### src/rtl/por_pkg.sv
// Shared types and helpers for the POR trip sequencer.
// Holds the FSM state encoding and the trip-code one-hot decoder.
package por_pkg;

  typedef enum logic [2:0] {
    OFF      = 3'd0,
    ARMED    = 3'd1,
    DEBOUNCE = 3'd2,
    DELAY    = 3'd3,
    RELEASED = 3'd4
  } por_state_e;

  localparam logic [2:0] TRIP_MAX = 3'd7;

  function automatic logic [7:0] onehot8(input logic [2:0] code);
    onehot8 = 8'h01 << code;
  endfunction

endpackage

### src/rtl/por_sync.sv
// Flop-chain synchronizer bringing the asynchronous comparator output into
// the clk domain; all stages clear to 0 on reset.
module por_sync #(
  parameter int STAGES = 2
) (
  input  logic clk,
  input  logic rst_n,
  input  logic d,
  output logic q
);

  logic [STAGES-1:0] sync_q;
  logic [STAGES-1:0] sync_d;

  always_comb begin
    sync_d = {sync_q[STAGES-2:0], d};
  end

  always_ff @(posedge clk or negedge rst_n) begin
    if (!rst_n) begin
      sync_q <= '0;
    end else begin
      sync_q <= sync_d;
    end
  end

  assign q = sync_q[STAGES-1];

endmodule

### src/rtl/por_trip_seq.sv
// POR trip sequencer: drives the resistor-string mux, debounces the comparator
// and times the reset release. Optional hysteresis via macro POR_HYST_EN.
module por_trip_seq
  import por_pkg::*;
#(
  parameter int SYNC_STAGES  = 2,
  parameter int DEB_CYCLES   = 16,
  parameter int DELAY_CYCLES = 1024,
  parameter int CNT_W        =
    $clog2((DEB_CYCLES > DELAY_CYCLES) ? DEB_CYCLES : DELAY_CYCLES) + 1
) (
  input  logic       clk,
  input  logic       rst_n,
  input  logic       ena,
  input  logic [2:0] otrip,
  input  logic       cmp_out,
  output logic       ena_rstring,
  output logic [7:0] otrip_decoded,
  output logic       porb,
  output logic       por,
  output logic [2:0] state_o
);

  por_state_e       state_q, state_d;
  logic [CNT_W-1:0] cnt_q, cnt_d;
  logic [CNT_W-1:0] cnt_inc;
  logic             ena_rstring_q, ena_rstring_d;
  logic [7:0]       otrip_decoded_q, otrip_decoded_d;
  logic             porb_q, porb_d;
  logic             por_q, por_d;
  logic             cmp_s;

  por_sync #(
    .STAGES(SYNC_STAGES)
  ) u_cmp_sync (
    .clk  (clk),
    .rst_n(rst_n),
    .d    (cmp_out),
    .q    (cmp_s)
  );

  assign cnt_inc = (cnt_q == '1) ? cnt_q : cnt_q + 1'b1;

`ifdef POR_HYST_EN
  // Latched trip code, so the hysteresis step ignores otrip outside ARMED.
  logic [2:0] trip_q, trip_d;
  logic [2:0] hyst_trip;

  assign hyst_trip = (trip_q == TRIP_MAX) ? TRIP_MAX : trip_q + 3'd1;

  always_comb begin
    trip_d = trip_q;
    if (state_q == OFF || state_q == ARMED || state_d == ARMED) begin
      trip_d = otrip;
    end
  end

  always_ff @(posedge clk or negedge rst_n) begin
    if (!rst_n) begin
      trip_q <= 3'd0;
    end else begin
      trip_q <= trip_d;
    end
  end
`endif

  always_comb begin
    state_d         = state_q;
    cnt_d           = cnt_q;
    ena_rstring_d   = ena_rstring_q;
    otrip_decoded_d = otrip_decoded_q;
    porb_d          = porb_q;
    por_d           = por_q;

    if (!ena) begin
      state_d       = OFF;
      cnt_d         = '0;
      ena_rstring_d = 1'b0;
      porb_d        = 1'b0;
      por_d         = 1'b1;
    end else begin
      case (state_q)
        OFF: begin
          state_d         = ARMED;
          cnt_d           = '0;
          ena_rstring_d   = 1'b1;
          otrip_decoded_d = onehot8(otrip);
          porb_d          = 1'b0;
          por_d           = 1'b1;
        end
        ARMED: begin
          otrip_decoded_d = onehot8(otrip);
          if (cmp_s) begin
            state_d = DEBOUNCE;
            cnt_d   = '0;
          end
        end
        DEBOUNCE: begin
          if (!cmp_s) begin
            state_d         = ARMED;
            cnt_d           = '0;
            otrip_decoded_d = onehot8(otrip);
          end else if (cnt_q == CNT_W'(DEB_CYCLES - 1)) begin
            state_d = DELAY;
            cnt_d   = '0;
          end else begin
            cnt_d = cnt_inc;
          end
        end
        DELAY: begin
          // A comparator drop wins over a completed count in the same cycle.
          if (!cmp_s) begin
            state_d         = ARMED;
            cnt_d           = '0;
            otrip_decoded_d = onehot8(otrip);
          end else if (cnt_q == CNT_W'(DELAY_CYCLES - 1)) begin
            state_d = RELEASED;
            cnt_d   = '0;
            porb_d  = 1'b1;
            por_d   = 1'b0;
          end else begin
            cnt_d = cnt_inc;
          end
        end
        RELEASED: begin
          if (!cmp_s) begin
            state_d         = ARMED;
            cnt_d           = '0;
            otrip_decoded_d = onehot8(otrip);
            porb_d          = 1'b0;
            por_d           = 1'b1;
          end
        end
        default: begin
          state_d       = OFF;
          cnt_d         = '0;
          ena_rstring_d = 1'b0;
          porb_d        = 1'b0;
          por_d         = 1'b1;
        end
      endcase
`ifdef POR_HYST_EN
      if (state_d == DELAY || state_d == RELEASED) begin
        otrip_decoded_d = onehot8(hyst_trip);
      end
`endif
    end
  end

  always_ff @(posedge clk or negedge rst_n) begin
    if (!rst_n) begin
      state_q         <= OFF;
      cnt_q           <= '0;
      ena_rstring_q   <= 1'b0;
      otrip_decoded_q <= 8'h00;
      porb_q          <= 1'b0;
      por_q           <= 1'b1;
    end else begin
      state_q         <= state_d;
      cnt_q           <= cnt_d;
      ena_rstring_q   <= ena_rstring_d;
      otrip_decoded_q <= otrip_decoded_d;
      porb_q          <= porb_d;
      por_q           <= por_d;
    end
  end

  assign ena_rstring   = ena_rstring_q;
  assign otrip_decoded = otrip_decoded_q;
  assign porb          = porb_q;
  assign por           = por_q;
  assign state_o       = state_q;

endmodule

### config.mk
export PLATFORM = asap7
export DESIGN_NAME = por_trip_seq
export DESIGN_NICKNAME = d
export VERILOG_FILES = /design/src/rtl/por_pkg.sv /design/src/rtl/por_sync.sv /design/src/rtl/por_trip_seq.sv
export SDC_FILE = /design/constraint.sdc
export NUM_CORES = 1
export LEC_CHECK = 0
export ABC_AREA = 1
export BUFFER_PORTS_ARGS = -buffer_cell BUFx2_ASAP7_75t_R
export CAP_MARGIN = 5
export CORE_MARGIN = 1
export CORE_UTILIZATION = 53
export CORNER = BC
export CTS_CLUSTER_SIZE = 12
export DETAILED_ROUTE_END_ITERATION = 16
export PLACE_DENSITY_LB_ADDON = 0.3
export SYNTH_ARGS = -nofsm -noshare
export SYNTH_HDL_FRONTEND = slang
export SYNTH_HIERARCHICAL = 1
export SYNTH_MINIMUM_KEEP_SIZE = 0
export SYNTH_SLANG_ARGS = --single-unit
### constraint.sdc
# times in ps, capacitances in fF
create_clock -name clk -period 200 [get_ports clk]
set_clock_uncertainty 20 [all_clocks]
set_input_delay 20 -clock clk [delete_from_list [all_inputs] [get_ports clk]]
set_output_delay 20 -clock clk [all_outputs]
set_load 3 [all_outputs]
==> results of run 1 <==
layout by cell type (no fill, tap or decap), types with 5 or more instances in the layout:
cell	Yosys	final
OAI21x1	17	17
INVx1	29	29
AND2x2	8	7
DFFASRHQNx1	27	27
NOR2x1	13	13
NOR2x2	5	5
AOI21x1	14	14
TIEHIx1	2	27
NAND2x2	2	5
OR4x1	9	9
AO21x1	6	6
NAND2x1	21	18
BUFx2	0	41
OAI22x1	9	9
BUFx3	2	21
registers in the layout, indices dropped and copies added (netlist names):
signal             flops
cnt_q                 11
ena_rstring            1
state_o                3
u_cmp_sync/sync_q      2
otrip_decoded          8
por                    1
porb                   1
kinds of logic (layout without fill, tap and decap cells):
logic type             Yosys count  after routing  synth area share, %
AO/OA/AOI/OAI                   51             51                 23.0
XOR/XNOR                         2              2                 1.23
buffers and inverters           44            104                 10.3
flip-flops                      27             27                 39.1
other                            2             27                0.334
AND/OR/NAND/NOR                 66             66                 26.1
per-layer routing:
layer / track usage (%) / routed length, um
M7: 0 / 0
M3: 16.7 / 237
M5: 1.85 / 11
M2: 15.2 / 154
M6: 0 / 0
M4: 1.41 / 27
power breakdown:
group          leakage (uW)  internal [uW]  switching (uW)
clock network      0.000196           24.3            65.2
registers           0.00283            172            20.3
logic                0.0155            149             192
total                0.0185            346             278
layout make-up:
type / count / share of cell area, %
Clock buffer: 3 / 0.649
Multi-Input combinational cell: 119 / 40.0
Sequential cell: 27 / 30.4
Clock inverter: 1 / 0.259
Timing Repair Buffer: 63 / 15.4
Tap cell: 50 / 4.32
Tie cell: 27 / 3.50
Inverter: 37 / 5.49
path summary, 6_finish.rpt:
path / startpoint / to / slack, ps / cells past startpoint
worst max register to register: state_o[2]$_DFFE_PN0P_ / cnt_q[3]$_DFFE_PN0P_ / -0.8 / 6
min in group clk: cmp_out / u_cmp_sync/sync_q[0]$_DFF_PN0_ / 3 / 5
worst max-delay path: state_o[2]$_DFFE_PN0P_ / cnt_q[3]$_DFFE_PN0P_ / -0.8 / 6
worst min-delay path: rst_n / u_cmp_sync/sync_q[0]$_DFF_PN0_ / 2 / 4
worst min register to register: u_cmp_sync/sync_q[0]$_DFF_PN0_ / u_cmp_sync/sync_q[1]$_DFF_PN0_ / 16 / 1
max in group asynchronous: rst_n / por$_DFFE_PN1P_ / 113 / 4
through the flow:
step	setup slack (ps)	total power [uW]	utilization, %	cells
after global routing	-5.74	644	71.7	327
after floorplan	-2.87	432	-	217
after global placement	2.19	506	66.6	299
final	-0.781	623	71.7	327
after CTS	-0.765	612	70.8	324
after detailed placement	-0.247	508	66.6	299
worst register-to-register path, stage by stage (launching register included):
cell and delay (ps):
DFFASRHQNx1 59, BUFx3 22, OR4x1 29, INVx1 9, OAI21x1 13, BUFx6f 21, OAI22x1 14
timing repair:
action,CTS,global route
hold buffers,18,0
setup endpoints to repair,9,17
pin swaps,9,3
hold endpoints to repair,51,0
resized for setup,2,3
setup buffers,3,3
==> impl_results.md, run 1 <==
- Setup Crit Path Kind: reg -> reg
- Syn Std Cell Area: 26.2 um2
- CTS tree: done
- TNS Setup: -3.86 ps
- Peak VDD IR: about 4800 uV
- Worst hold path class: in -> async
- Crit path DAT: 206 ps
- Post-route ant nets: 0
- Rel. slew slack: 72.5%
- Period minus WS final: 201 ps
- Cell accounting for the most synthesized area: DFFASRHQNx1
- Worst setup SP type: flop
- Synth top area share: approximately two fifths
- Leakage dissipation: 0.0185 uW
- Highest-delay cell along the critical path: DFFASRHQNx1
- Tcrit/Tclk final: 100%
- CTS root buf: BUFx2
- Routed wire per std cell: 1.32 um
- GRT Total Usage: 7.30%
- Drt first pass iters: 3
- Pwr dens: 18500 nW/um2
- Drt via density: 5.75
- Share of layout cells above drive strength 1: 37.2%
- Detailed-route DRC error count: 0
- Max H-tree Level: 1
- Worst path cell trace: BUFx3 -> OR4x1 -> INVx1 -> OAI21x1 -> BUFx6f -> OAI22x1
- Yosys warns: 33
- P&R area growth vs syn: 28.9%
- Post-DP HPWL: around 330 um
- RSZ-0062 raised after global routing: yes
- Num rows: 25
- Io pins: 21
- Multi-input gate area: 13.5 um2
- Reg clk slew, reported paths: ~37 ps
- Post-synth top cells: INVx1 (29), DFFASRHQNx1 (27), NAND2x1 (21), OAI21x1 (17), AOI21x1 (14)
- Slew Limit Fails: 0
- IO Port Bufs: 20
- Antenna diodes: 0
- Ranking of synthesized cells by area: DFFASRHQNx1 (39%), OAI21x1 (7.6%), NAND2x1 (7.0%)
- Worst slew pin tran: 88.1 ps
- Worst-skew pair later-pin latency: between 30 and 40 ps
- Final hold vios: 0
- Syn Area/Cell: about 0.14 um2
- Vias in the first global route: 1820
- Grt total ovfl: 0
- GP Congestion: 0.561
- #FFs+latches synth: 27
- Min Hold Slack: between 2 and 2.5 ps
- Count leader, synth: INVx1
- Core region area: 47.0 um2
- Reg area: 10.2 um2
- Die width: between 9 and 10 um
- # setup viols final: 8
- Die area: 81.5 um2
- Final WS setup: -0.781 ps
- CP bufs+invs: 3
- Gate Count Post-Synth: 192
- Cell area after layout: between 30 and 40 um2
- Outcome: finished, violations left
- CTS Buf Count: 3
- CP peak stage delay: 59 ps
- First-pass GRT wire length: 757 um
- Critical Path End Type: flop
- Iter 0 DRT Violations: 32
- Cell variety after synth: 30
- Starting Density: approximately 56%
- Vias: 1881
- Max Cap Viol: 0
- Failing checks: setup timing
- Kind of cell adding the most delay to the critical path: flip-flops
- # fillers: 247
- Ys async rst share: 100%
- Final WL: 431 um
- Crit Path Max Fanout: 9
- Pin count of the biggest net entering global routing: 28
- Max Freq: 4980 MHz
- Main synth FF type: DFFASRHQNx1
- Vert. Die Dim: about 9 um
- Sequential fraction of the synthesis area: 39.1%
- Placed cell areas: ~31 um2
- Clock sinks: 27
- Nets: 285
- Required time of the critical path: 205 ps
- Max Buffers Root-to-Sink: 2
Power figures use the tool's default switching activity.
==> inputs of run 2 (changes only) <==
Settings changed: CORE_UTILIZATION 53 to 50.
==> run 2 against run 1 <==
Compared with the run above:
- the run still ends with setup timing unresolved
- via count is 2.3% higher
- flip-flop and latch count stayed put
- utilization is 3.0 points lower
- cell area is 2.7% higher
- global-route usage is 0.62 points lower
==> impl_results.md, run 2 (same netlist as run 1, synthesis figures left out) <==
- Final hold vios: 0 (unchanged)
- Num rows: 26 (was 25)
- Vert. Die Dim: 9.23 um (was 9.03 um)
- Period minus WS final: 201 ps (about the same)
- IO Port Bufs: 20 (unchanged)
- P&R area growth vs syn: 32.4% (was 28.9%)
- Reg power frac: 29.8% (was 30.9%)
- Combinational Power Share: 56.1% (was 54.8%)
- Leakage dissipation: 0.0197 uW (was 0.0185 uW)
- Crit path DAT: 206 ps (about the same)
- GP Congestion: 0.551 (was 0.561)
- Outcome: finished, violations left (unchanged)
- Crit Path Max Fanout: 9 (unchanged)
- Drt first pass iters: 4 (was 3)
- Kind of cell adding the most delay to the critical path: flip-flops (unchanged)
- Dpl cells: 305 (was 299)
- # fillers: 274 (was 247)
- Max H-tree Level: 1 (unchanged)
- Die width: 9.23 um (was 9.03 um)
- Switching pwr: 283 uW (was 278 uW)
- Rel. slew slack: 72.6% (was 72.5%)
- Switching Share: 43.7% (was 44.5%)
- CTS root buf: BUFx2 (unchanged)
- DRT M2 WL: 172 um (was 154 um)
- Iter 0 DRT Violations: 9 (was 32)
- First-pass GRT wire length: 750 um (was 757 um)
- M4 WL: 30 um (was 27 um)
- Finished Layout Cells: 340 (was 327)
- Pwr dens: 18700 nW/um2 (was 18500 nW/um2)
- Detailed-route DRC error count: 0 (unchanged)
- Vias: 1925 (was 1881)
- Nets: 296 (was 285)
- Clock sinks: 27 (unchanged)
- Worst path cell trace: BUFx3 -> INVx2 -> OR4x1 -> INVx1 -> OAI21x1 -> BUFx6f -> OAI22x1 (was BUFx3 -> OR4x1 -> INVx1 -> OAI21x1 -> BUFx6f -> OAI22x1)
- Starting Density: 51.9% (was 55.7%)
- Required time of the critical path: 205 ps (about the same)
- Routed wire per std cell: 1.34 um (was 1.32 um)
- Drt via density: 5.66 (was 5.75)
- Final WS setup: -1.00 ps (was -0.781 ps)
- Max Buffers Root-to-Sink: 2 (unchanged)
- Pre-CTS setup slack: 0.161 ps (was -0.247 ps)
- Peak VDD IR: 3950 uV (was 4810 uV)
- Internal Power: 364 uW (was 346 uW)
- Core region area: 50.4 um2 (was 47.0 um2)
- Min Hold Slack: 2.14 ps (was 2.39 ps)
- Worst-skew pair later-pin latency: 40 ps (was 39 ps)
- Grt total ovfl: 0 (unchanged)
- Worst hold path class: in -> reg (was in -> async)
- Max Freq: 4980 MHz (about the same)
- Max Cap Viol: 0 (unchanged)
- Vias in the first global route: 1779 (was 1820)
- CP bufs+invs: 4 (was 3)
- Failing checks: setup timing (unchanged)
- Antenna diodes: 0 (unchanged)
- Die area: 85.3 um2 (was 81.5 um2)
- Cell area after layout: 34.6 um2 (was 33.7 um2)
- M3 wire length: 239 um (was 237 um)
- # setup viols final: 5 (was 8)
- Placed cell areas: 31.7 um2 (was 31.3 um2)
- Reg clk slew, reported paths: 37 ps (about the same)
- CTS Buf Count: 3 (unchanged)
- Share of layout cells above drive strength 1: 38.9% (was 37.2%)
- Final WL: 455 um (was 431 um)
- Most common cell after layout, fill and taps aside: BUFx2 (unchanged)
- GRT Total Usage: 6.69% (was 7.30%)
- Total design power: 647 uW (was 623 uW)
- Most frequent cells in the layout: BUFx2 (43), INVx1 (29), BUFx3 (29) (was BUFx2 (41), INVx1 (29), DFFASRHQNx1 (27), TIEHIx1 (27), BUFx3 (21))
- Critical Path End Type: flop (unchanged)
- CP peak stage delay: 54 ps (was 59 ps)
- Post-DP HPWL: 336 um (was 331 um)
- Clock power frac: 14.1% (was 14.4%)
- Pin count of the biggest net entering global routing: 28 (unchanged)
- Worst slew pin tran: 87.8 ps (was 88.1 ps)
- RSZ-0062 raised after global routing: yes (unchanged)
- Io pins: 21 (unchanged)
- Slew Limit Fails: 0 (unchanged)
- Setup Crit Path Kind: reg -> reg (unchanged)
- Max reg flops: 11 (unchanged)
- Most flop-heavy register: cnt_q (unchanged)
- Highest-delay cell along the critical path: DFFASRHQNx1 (unchanged)
- Worst setup SP type: flop (unchanged)
- Post-route ant nets: 0 (unchanged)
- Tcrit/Tclk final: 101% (was 100%)
- CTS tree: done (unchanged)
[run 2: changes by cell type in the layout (fill, tap and decap cells not counted), moves of 2 or more]
cell,change
BUFx2,+2
NAND2x1,+2
BUFx3,+8
NAND2x2,-2
[run 2: repair_timing]
item / CTS / global route
setup endpoints to repair: 15 / 17
hold endpoints to repair: 51 / 1
gates resized for setup: 2 / 2
hold buffers: 19 / 1
setup buffers: 2 / 9
pin swaps: 1 / 14
[run 2: per-stage QoR]
| step | util, % | TNS, ps |
|---|---|---|
| 2_1_floorplan | - | -4.82 |
| 3_3_place_gp | 62.8 | 0 |
| 3_5_place_dp | 62.8 | 0 |
| 4_1_cts | 66.8 | 0 |
| 5_1_grt | 68.7 | -40.6 |
| 6_report | 68.7 | -3.54 |
[run 2: layer usage]
metal / share of wire (%) / global-route usage [%]
M5: 3.1 / 1.99
M4: 6.6 / 1.57
M7: 0 / 0
M2: 38 / 14.6
M3: 53 / 14.1
M6: 0 / 0
[run 2: worst paths after layout]
kind                            cells after the start                      startpoint  slack, ps                              to
worst max-delay path                                7          state_o[1]$_DFFE_PN0P_         -1            cnt_q[8]$_DFFE_PN0P_
worst min-delay path                                5                         cmp_out          2  u_cmp_sync/sync_q[0]$_DFF_PN0_
max in group asynchronous                           4                           rst_n        114                 por$_DFFE_PN1P_
worst min register to register                      1  u_cmp_sync/sync_q[0]$_DFF_PN0_         16  u_cmp_sync/sync_q[1]$_DFF_PN0_
worst max register to register                      7          state_o[1]$_DFFE_PN0P_         -1            cnt_q[8]$_DFFE_PN0P_
min in group asynchronous                           4                           rst_n          3            cnt_q[2]$_DFFE_PN0P_
[run 2: worst register-to-register path, stage by stage, from the launching register on]
cell	delay, ps
DFFASRHQNx1	54
BUFx3	17
INVx2	6
OR4x1	27
INVx1	10
OAI21x1	14
BUFx6f	21
OAI22x1	18
[run 2: power by group through the flow]
stage | combinational (uW) | sequential [uW] | clock [uW]
floorplan | 227 | 205 | 0
global placement | 316 | 198 | 0
detailed placement | 317 | 199 | 0
CTS | 337 | 193 | 92.7
global route | 376 | 194 | 98.3
finish | 363 | 193 | 91.1
[run 2: cell type report]
cell class | instances | area (um2) | area share [%]
tie cells | 27 | 1.18 | 3.41
clock inverters | 1 | 0.0875 | 0.253
clock buffers | 3 | 0.219 | 0.631
well taps | 52 | 1.52 | 4.38
flip-flops and latches | 27 | 10.2 | 29.5
repair buffers | 74 | 6.18 | 17.8
multi-input cells | 119 | 13.4 | 38.6
inverters | 37 | 1.84 | 5.30
==> inputs of run 3 (changes only) <==
Settings changed: CORE_UTILIZATION 50 to 35.
==> run 3 against run 2 <==
Compared with the run above:
- worst hold slack worse by 0.30 ps
- the flow still finishes with violations (setup timing)
- critical path type unchanged
- cell count grew 0.59%
- maximum frequency is 0.24% lower
==> impl_results.md, run 3 (same netlist as run 1, synthesis figures left out) <==
- RSZ-0062 raised after global routing: yes (unchanged)
- Iter 0 DRT Violations: 26 (was 9)
- Routed wire per std cell: 1.30 um (was 1.34 um)
- Antenna diodes: 0 (unchanged)
- Cell area after layout: 34.2 um2 (was 34.6 um2)
- CTS root buf: BUFx2 (unchanged)
- Pin count of the biggest net entering global routing: 28 (unchanged)
- Placed cell areas: 31.7 um2 (about the same)
- Most flop-heavy register: cnt_q (unchanged)
- M3 wire length: 237 um (was 239 um)
- Worst slew pin tran: 91.5 ps (was 87.8 ps)
- Final WS setup: -1.49 ps (was -1.00 ps)
- Dpl cells: 312 (was 305)
- Share of layout cells above drive strength 1: 37.5% (was 38.9%)
- Vias in the first global route: 1773 (was 1779)
- Final hold vios: 0 (unchanged)
- Slew Limit Fails: 0 (unchanged)
- Detailed-route DRC error count: 0 (unchanged)
- P&R area growth vs syn: 30.5% (was 32.4%)
- IO Port Bufs: 20 (unchanged)
- Required time of the critical path: 204 ps (was 205 ps)
- Post-route ant nets: 0 (unchanged)
- Worst hold path class: in -> async (was in -> reg)
- Crit path DAT: 206 ps (about the same)
- Setup Crit Path Kind: reg -> reg (unchanged)
- Starting Density: 36.4% (was 51.9%)
- Peak VDD IR: 5270 uV (was 3950 uV)
- Max Buffers Root-to-Sink: 2 (unchanged)
- CP peak stage delay: 64 ps (was 54 ps)
- Final WL: 443 um (was 455 um)
- Critical Path End Type: flop (unchanged)
- Die width: 10.6 um (was 9.23 um)
- Highest-delay cell along the critical path: DFFASRHQNx1 (unchanged)
- Finished Layout Cells: 342 (was 340)
- Post-DP HPWL: 350 um (was 336 um)
- Die area: 113 um2 (was 85.3 um2)
- Rel. slew slack: 71.4% (was 72.6%)
- Io pins: 21 (unchanged)
- Failing checks: setup timing (unchanged)
- GRT Total Usage: 5.10% (was 6.69%)
- Most common cell after layout, fill and taps aside: BUFx2 (unchanged)
- Num rows: 31 (was 26)
- Vert. Die Dim: 10.6 um (was 9.23 um)
- M4 WL: 29 um (was 30 um)
- Worst path cell trace: AND3x4 -> AND2x2 -> OAI21x1 -> BUFx6f -> NAND2x1 -> AOI21x1 (was BUFx3 -> INVx2 -> OR4x1 -> INVx1 -> OAI21x1 -> BUFx6f -> OAI22x1)
- Vias: 1866 (was 1925)
- Total design power: 612 uW (was 647 uW)
- Reg clk slew, reported paths: 36 ps (was 37 ps)
- GP Congestion: 0.544 (was 0.551)
- Period minus WS final: 201 ps (about the same)
- Drt via density: 5.46 (was 5.66)
- CP bufs+invs: 1 (was 4)
- DRT M2 WL: 168 um (was 172 um)
- Tcrit/Tclk final: 101% (about the same)
- Worst setup SP type: flop (unchanged)
- Outcome: finished, violations left (unchanged)
- Max Freq: 4960 MHz (was 4980 MHz)
- Nets: 288 (was 296)
- Crit Path Max Fanout: 10 (was 9)
- # setup viols final: 4 (was 5)
- Max reg flops: 11 (unchanged)
- Drt first pass iters: 2 (was 4)
- Max Cap Viol: 0 (unchanged)
- Kind of cell adding the most delay to the critical path: flip-flops (unchanged)
- CTS Buf Count: 3 (unchanged)
- Leakage dissipation: 0.0187 uW (was 0.0197 uW)
- Max H-tree Level: 1 (unchanged)
- Pwr dens: 17900 nW/um2 (was 18700 nW/um2)
- Grt total ovfl: 0 (unchanged)
- First-pass GRT wire length: 756 um (was 750 um)
- Core region area: 71.9 um2 (was 50.4 um2)
- Most frequent cells in the layout: BUFx2 (41), INVx1 (29), DFFASRHQNx1 (27), TIEHIx1 (27), BUFx3 (25) (was BUFx2 (43), INVx1 (29), BUFx3 (29))
- Clock sinks: 27 (unchanged)
- Worst-skew pair later-pin latency: 38 ps (was 40 ps)
- CTS tree: done (unchanged)
-- run 3: cell count changes in the layout (fill, tap and decap cells not counted), sizes merged --
cell  previous run  this run
BUF             77        69
-- run 3: path summary, 6_finish.rpt --
kind	cells past startpoint	from	to	slack, ps
max in group asynchronous	4	rst_n	por$_DFFE_PN1P_	118
min in group clk	5	cmp_out	u_cmp_sync/sync_q[0]$_DFF_PN0_	4
hold reg to reg	1	u_cmp_sync/sync_q[0]$_DFF_PN0_	u_cmp_sync/sync_q[1]$_DFF_PN0_	16
setup / recovery	6	state_o[1]$_DFFE_PN0P_	state_o[2]$_DFFE_PN0P_	-1
hold / removal	4	rst_n	porb$_DFFE_PN0P_	2
setup reg to reg	6	state_o[1]$_DFFE_PN0P_	state_o[2]$_DFFE_PN0P_	-1
-- run 3: layer usage --
metal  track usage, %  vias to the layer above  part of all wire (%)
M1                  -                      764                     -
M2               11.0                     1020                    38
M3               11.3                       67                    53
M4               1.44                       15                   6.5
M5              0.825                        0                   1.6
M6                  0                        0                     0
M7                  0                        -                     0
-- run 3: area by class of cell --
type | count | area [um2]
clock buffer | 3 | 0.219
clock inverter | 1 | 0.0875
fill | 392 | 37.7
inverter | 37 | 1.85
multi-input combinational | 119 | 13.4
sequential | 27 | 10.2
tap | 62 | 1.81
tie | 27 | 1.18
timing repair buffer | 66 | 5.39
-- run 3: what timing repair did --
| item | CTS | global route |
|---|---|---|
| resized for setup | 3 | 1 |
| gates cloned | 0 | 1 |
| endpoints found under the hold margin | 51 | 1 |
| hold buffers | 17 | 1 |
| setup buffers | 4 | 4 |
| setup endpoints to repair | 12 | 15 |
| pin swaps | 0 | 9 |
-- run 3: metrics by stage --
step | hold slack, ps | TNS (ps) | worst slack, ps | utilization [%]
after detailed placement | 1.11 | 0 | 1.81 | 44.1
after floorplan | -25.8 | -4.82 | -2.87 | -
final | 1.84 | -3.78 | -1.49 | 47.5
after global placement | 1.10 | 0 | 2.44 | 44.1
after CTS | 0.296 | -5.70 | -2.36 | 46.9
after global routing | 1.26 | -70.5 | -8.27 | 47.5
-- run 3: where the power goes --
part / internal, uW / leakage, uW / total [uW] / switching [uW]
Clock: 24.3 / 0.000196 / 88.4 / 64.1
Sequential: 172 / 0.00283 / 199 / 26.7
Combinational: 142 / 0.0157 / 325 / 183
Total: 338 / 0.0187 / 612 / 274
-- run 3: worst min-delay path, delay by kind of cell --
kind,cells,cell delay [ps]
buffers and inverters,4,72
